===== config.mk =====
export PLATFORM = ihp-sg13g2
export DESIGN_NAME = frame_dispatcher
export DESIGN_NICKNAME = d
export VERILOG_FILES = /design/src/rtl/frame_dispatcher.sv
export SDC_FILE = /design/constraint.sdc
export NUM_CORES = 1
export LEC_CHECK = 0
export BUFFER_PORTS_ARGS = -buffer_cell sg13g2_buf_2
export CAP_MARGIN = 30
export CORE_UTILIZATION = 45
export CTS_CLUSTER_DIAMETER = 80
export DETAILED_ROUTE_END_ITERATION = 8
export PLACE_DENSITY = 0.7
export SYNTH_ARGS = -nofsm -noshare
export SYNTH_HDL_FRONTEND = slang
export SYNTH_SLANG_ARGS = --single-unit

===== constraint.sdc =====
create_clock -name clk -period 1.17 [get_ports clk]
set_input_delay 0.117 -clock clk [delete_from_list [all_inputs] [get_ports clk]]
set_output_delay 0.117 -clock clk [all_outputs]
set_load 0.01 [all_outputs]

===== src/rtl/frame_dispatcher.sv =====
// frame_dispatcher
//   Collects characters into frames and forwards them to one of three
//   decryptors (caesar, scytale, zigzag). The decryptor is chosen by sel_i on
//   the first character of a frame. A frame ends with START_DECRYPTION_TOKEN,
//   which is also forwarded. The dispatcher then waits for the selected
//   decryptor to raise busy and drop it again before it accepts a new frame.
//
// Ports
//   clk          system clock, rising edge
//   rst          synchronous reset, active high
//   data_i       incoming character or token
//   valid_i      data_i qualifier
//   sel_i        cipher select: 0 caesar, 1 scytale, 2 zigzag, 3 invalid
//   busy_i       busy flags of the decryptors, bit index = sel code
//   ready_o      character accepted this cycle
//   data_o       character bus shared by all decryptors
//   valid_o      one-hot qualifier for data_o, bit = destination decryptor
//   frame_len_o  characters forwarded in current/last frame, token excluded
//   overflow_o   sticky: a frame exceeded MAX_NOF_CHARS
//   drop_o       one-cycle pulse per discarded character
module frame_dispatcher #(
  parameter int                 D_WIDTH                = 8,
  parameter int                 MAX_NOF_CHARS          = 50,
  parameter logic [D_WIDTH-1:0] START_DECRYPTION_TOKEN = 8'hFA,
  parameter int                 START_TIMEOUT          = 4
) (
  input  logic               clk,
  input  logic               rst,
  input  logic [D_WIDTH-1:0] data_i,
  input  logic               valid_i,
  input  logic [1:0]         sel_i,
  input  logic [2:0]         busy_i,
  output logic               ready_o,
  output logic [D_WIDTH-1:0] data_o,
  output logic [2:0]         valid_o,
  output logic [7:0]         frame_len_o,
  output logic               overflow_o,
  output logic               drop_o
);

  localparam int             TO_W    = (START_TIMEOUT > 1) ? $clog2(START_TIMEOUT) : 1;
  localparam logic [TO_W-1:0] TO_LAST = TO_W'(START_TIMEOUT - 1);
  localparam logic [7:0]     MAX_LEN = 8'(MAX_NOF_CHARS);

  typedef enum logic [1:0] {
    IDLE       = 2'd0,
    FWD        = 2'd1,
    WAIT_START = 2'd2,
    WAIT_DONE  = 2'd3
  } state_t;

  state_t             state;
  logic [1:0]         chan;
  logic [TO_W-1:0]    to_cnt;
  logic [7:0]         len_p1;
  logic               ovf_p1;
  logic               drop_p1;
  logic [D_WIDTH-1:0] data_p1;
  logic [2:0]         vld_p1;

  logic               accept_p0;
  logic               is_token_p0;

  // Frame length never exceeds MAX_NOF_CHARS.
  function automatic logic [7:0] sat_inc(input logic [7:0] v);
    return (v >= MAX_LEN) ? MAX_LEN : v + 8'd1;
  endfunction

  function automatic logic [2:0] onehot(input logic [1:0] s);
    return 3'b001 << s;
  endfunction

  // Stage p0: input qualification
  assign ready_o     = (state == IDLE) || (state == FWD);
  assign accept_p0   = valid_i && ready_o;
  assign is_token_p0 = (data_i == START_DECRYPTION_TOKEN);

  // Stage p1: registered forwarding, status and FSM
  always_ff @(posedge clk) begin
    if (rst) begin
      state   <= IDLE;
      chan    <= 2'd0;
      to_cnt  <= '0;
      len_p1  <= 8'd0;
      ovf_p1  <= 1'b0;
      drop_p1 <= 1'b0;
      data_p1 <= '0;
      vld_p1  <= 3'b000;
    end else begin
      vld_p1  <= 3'b000;
      // A character offered while not ready is lost.
      drop_p1 <= valid_i && !ready_o;

      case (state)
        IDLE: begin
          if (accept_p0) begin
            if (sel_i == 2'd3 || is_token_p0) begin
              drop_p1 <= 1'b1;
            end else begin
              chan    <= sel_i;
              data_p1 <= data_i;
              vld_p1  <= onehot(sel_i);
              len_p1  <= 8'd1;
              state   <= FWD;
            end
          end
        end

        FWD: begin
          if (accept_p0) begin
            if (is_token_p0) begin
              data_p1 <= data_i;
              vld_p1  <= onehot(chan);
              to_cnt  <= '0;
              state   <= WAIT_START;
            end else if (len_p1 < MAX_LEN) begin
              data_p1 <= data_i;
              vld_p1  <= onehot(chan);
              len_p1  <= sat_inc(len_p1);
            end else begin
              drop_p1 <= 1'b1;
              ovf_p1  <= 1'b1;
            end
          end
        end

        WAIT_START: begin
          // Give up after START_TIMEOUT cycles without busy from the channel.
          if (busy_i[chan]) begin
            state <= WAIT_DONE;
          end else if (to_cnt == TO_LAST) begin
            state <= IDLE;
          end else begin
            to_cnt <= to_cnt + 1'b1;
          end
        end

        WAIT_DONE: begin
          if (!busy_i[chan]) begin
            state <= IDLE;
          end
        end

        default: state <= IDLE;
      endcase
    end
  end

  assign data_o      = data_p1;
  assign valid_o     = vld_p1;
  assign frame_len_o = len_p1;
  assign overflow_o  = ovf_p1;
  assign drop_o      = drop_p1;

endmodule


==> impl_metrics.env <==
export IMPL_crit_chain="nand2_1 -> nor2_1 -> a21oi_2 -> nor2_2 -> buf_8 -> mux2_1"
export IMPL_power_frac_seq_pct=68.7
export IMPL_die_area_um2=11900
export IMPL_synth_seq_cells=25
export IMPL_synth_cells=148
export IMPL_leakagePower_nw=149
export IMPL_switching_share_pct=17.1
export IMPL_start_util_pct=46.6
export IMPL_yosys_warnings=1
export IMPL_grt_usage_pct=5.76
export IMPL_cts_htree_levels=2
export IMPL_ir_worst_vdd_mv=5.82
export IMPL_routedWlPerCell_um=20.5
export IMPL_dpl_cell_count=213
export IMPL_final_design_area_no_fill_um2=3070
export IMPL_critPathMaxFanout=8
export IMPL_clock_sinks=25
export IMPL_nWellTaps=0
export IMPL_cp_arrival_ns=1.16
export IMPL_grt_max_degree=9
export IMPL_drv_fanout=0
export IMPL_switching_power_mw=0.301
export IMPL_fp_dieH_um=109
export IMPL_period_share_pct=92.0
export IMPL_drv_cap=0
export IMPL_status="finished, final reports clean"
export IMPL_hold_ws_ns=0.112
export IMPL_ioPinCount=38
export IMPL_fmax_mhz=929
export IMPL_relSlewSlack_pct=90.0
export IMPL_hold_buffers=0
export IMPL_cp_start_kind="flip-flop"
export IMPL_ant_nets=0
export IMPL_drt_iter0_drc=68
export IMPL_clkPwrFrac_pct=20.4
export IMPL_dpl_cell_area_um2=2960
export IMPL_setup_viol=0
export IMPL_rows=19
export IMPL_core_area_um2=5270
export IMPL_rsz0062_at_grt="true"
export IMPL_comb_power_share_pct=10.9
export IMPL_critical_path_class="reg2reg"
export IMPL_yosysUniqueCellTypes=30
export IMPL_path_clk_slew_ns=0.05
export IMPL_p_total_mw=1.76
export IMPL_syn_to_final_growth_pct=24.9
export IMPL_via_count=1124
export IMPL_end_kind="flip-flop"
export IMPL_antenna_found_initial=0
export IMPL_portBuffers=35
export IMPL_fin_worst_skew_ns=0.00634
export IMPL_top_usage_layer="Metal2"
export IMPL_multi_input_area_um2=1090
export IMPL_use_metal2_pct=16.5
export IMPL_clk_path_buf_depth=2
export IMPL_final_hold_viol_count=0
export IMPL_critPathSlowestCell="dfrbpq_1"
export IMPL_cellPowerDensity_nw_per_um2=574
export IMPL_drc=0
export IMPL_antenna_cells=0
export IMPL_root_buffer="buf_4"
export IMPL_drive_gt1_share_pct=22.1
export IMPL_seq_area_um2=1220
export IMPL_drt_wl_total_mm=4.55
export IMPL_place_congestion=0.474
export IMPL_gr_total_overflow=0
export IMPL_grt_pass1_vias=1245
export IMPL_clk_latency_ns=0.20
export IMPL_hold_class="in2reg"
export IMPL_cts_tree="built"
export IMPL_cp_required_ns=1.25
export IMPL_nFillCells=307
export IMPL_layout_common_cells="37 x buf_2, 25 x dfrbpq_1, 25 x tiehi, 20 x nor2b_1, 15 x nor2_1"
export IMPL_cts_buffers=5
export IMPL_final_common_cell="buf_2"
export IMPL_grtUsagemetal3_pct=7.75
export IMPL_syn_avg_cell_area_um2=16.6
export IMPL_yosysSeqAreaShare_pct=49.8
export IMPL_die_w_um=109
export IMPL_final_cells=222
export IMPL_netlist_area_um2=2460
export IMPL_final_max_slew_violation_count=0
export IMPL_dr_pass1_iters=4
export IMPL_grt_pass1_wl_mm=7.55
export IMPL_metal4_usage_pct=0
export IMPL_nets=237
export IMPL_viasPerCell=5.06
export IMPL_tightest_slew_ns=0.250
export IMPL_period_needed_ns=1.08
export IMPL_p_int_mw=1.46
export IMPL_hpwlAfterDp_mm=3.69
export IMPL_critical_path_max_stage_delay_ns=0.22
[cell type report]
cell class                 count  share of cell area, %
clock buffer                   5                   2.36
clock inverter                 3                  0.531
inverter                       5                  0.885
multi-input combinational    107                   35.5
sequential                    25                   39.8
tie                           27                   6.38
timing repair buffer          50                   14.5
[worst paths after layout]
check | start | end | slack (ns) | cells after the start
max reg2reg | frame_len_o[4]$_SDFFE_PP0P_ | data_o[0]$_SDFFE_PP0P_ | 0.09 | 6
min reg2reg | frame_len_o[5]$_SDFFE_PP0P_ | frame_len_o[5]$_SDFFE_PP0P_ | 0.31 | 2
min | sel_i[0] | chan[0]$_SDFFE_PP0P_ | 0.11 | 3
max | frame_len_o[4]$_SDFFE_PP0P_ | data_o[0]$_SDFFE_PP0P_ | 0.09 | 6
[kinds of logic (layout without fill, tap and decap cells)]
kind of cell / count (synthesis) / in the layout / synth area share, %
flops: 25 / 25 / 49.8
mux: 9 / 9 / 6.64
buf+inv: 14 / 63 / 5.46
other cells: 2 / 27 / 0.590
xor+xnor: 4 / 4 / 2.36
compound gates: 25 / 25 / 10.2
simple gates: 69 / 69 / 25.0
[power groups by stage]
| stage | clock network, mW | logic [mW] | registers [mW] |
|---|---|---|---|
| detailed placement | 0 | 0.183 | 1.23 |
| global route | 0.416 | 0.213 | 1.21 |
| floorplan | 0 | 0.113 | 1.23 |
| finish | 0.360 | 0.192 | 1.21 |
| CTS | 0.377 | 0.192 | 1.21 |
| global placement | 0 | 0.178 | 1.23 |
[per-layer routing]
metal	routed length [um]	part of all wire [%]
Metal2	2840	62
Metal3	1670	37
Metal4	52	1.1
Metal5	0	0
[critical path: cells and delay by family, from the launching register on]
| family | cells | cell delay [ns] |
|---|---|---|
| AND/OR/NAND/NOR | 3 | 0.35 |
| flip-flops | 1 | 0.22 |
| multiplexers | 1 | 0.15 |
| AO/OA/AOI/OAI | 1 | 0.14 |
| buffers and inverters | 1 | 0.10 |
[sequential cells by signal, summed over array words and instances (netlist names)]
name	flops
overflow_o	1
valid_o	3
to_cnt	2
data_o	8
drop_o	1
chan	2
state	2
frame_len_o	6
[synthesized netlist by cell type, drive strengths merged]
master   n  area share (%)
o21ai    8             3.0
mux2     9             6.6
and4     2             1.2
a21oi   10             3.9
nand4    3             1.3
or2      2            0.81
inv      5             1.1
nor3     8             3.0
and2     1            0.37
tielo    1            0.30
nand3    2            0.74
nor4     3             1.3
nor2b   21             7.7
dfrbpq  25              50
nor2    17             5.3
nand2    8             2.5
a221oi   1            0.59
a21o     1            0.52
tiehi    1            0.30
a22oi    5             2.2
xnor2    4             2.4
buf      9             4.4
nand2b   2            0.74
[through the flow]
step           worst slack, ns  TNS [ns]  utilization (%)
4_1_cts                 0.0813         0             58.2
2_1_floorplan           0.0994         0                -
6_report                0.0932         0             58.3
3_5_place_dp           0.00545         0             56.1
5_1_grt                -0.0144   -0.0427             58.3
3_3_place_gp            0.0346         0             56.1
[timing repair]
item / 4_1_cts / 5_1_grt
pin swaps: 1 / 0
gates cloned: 0 / 0
resized for setup: 0 / 1
setup endpoints to repair: 2 / 8
setup buffers: 1 / 0
Note: power is estimated with default switching activity, not from simulation.
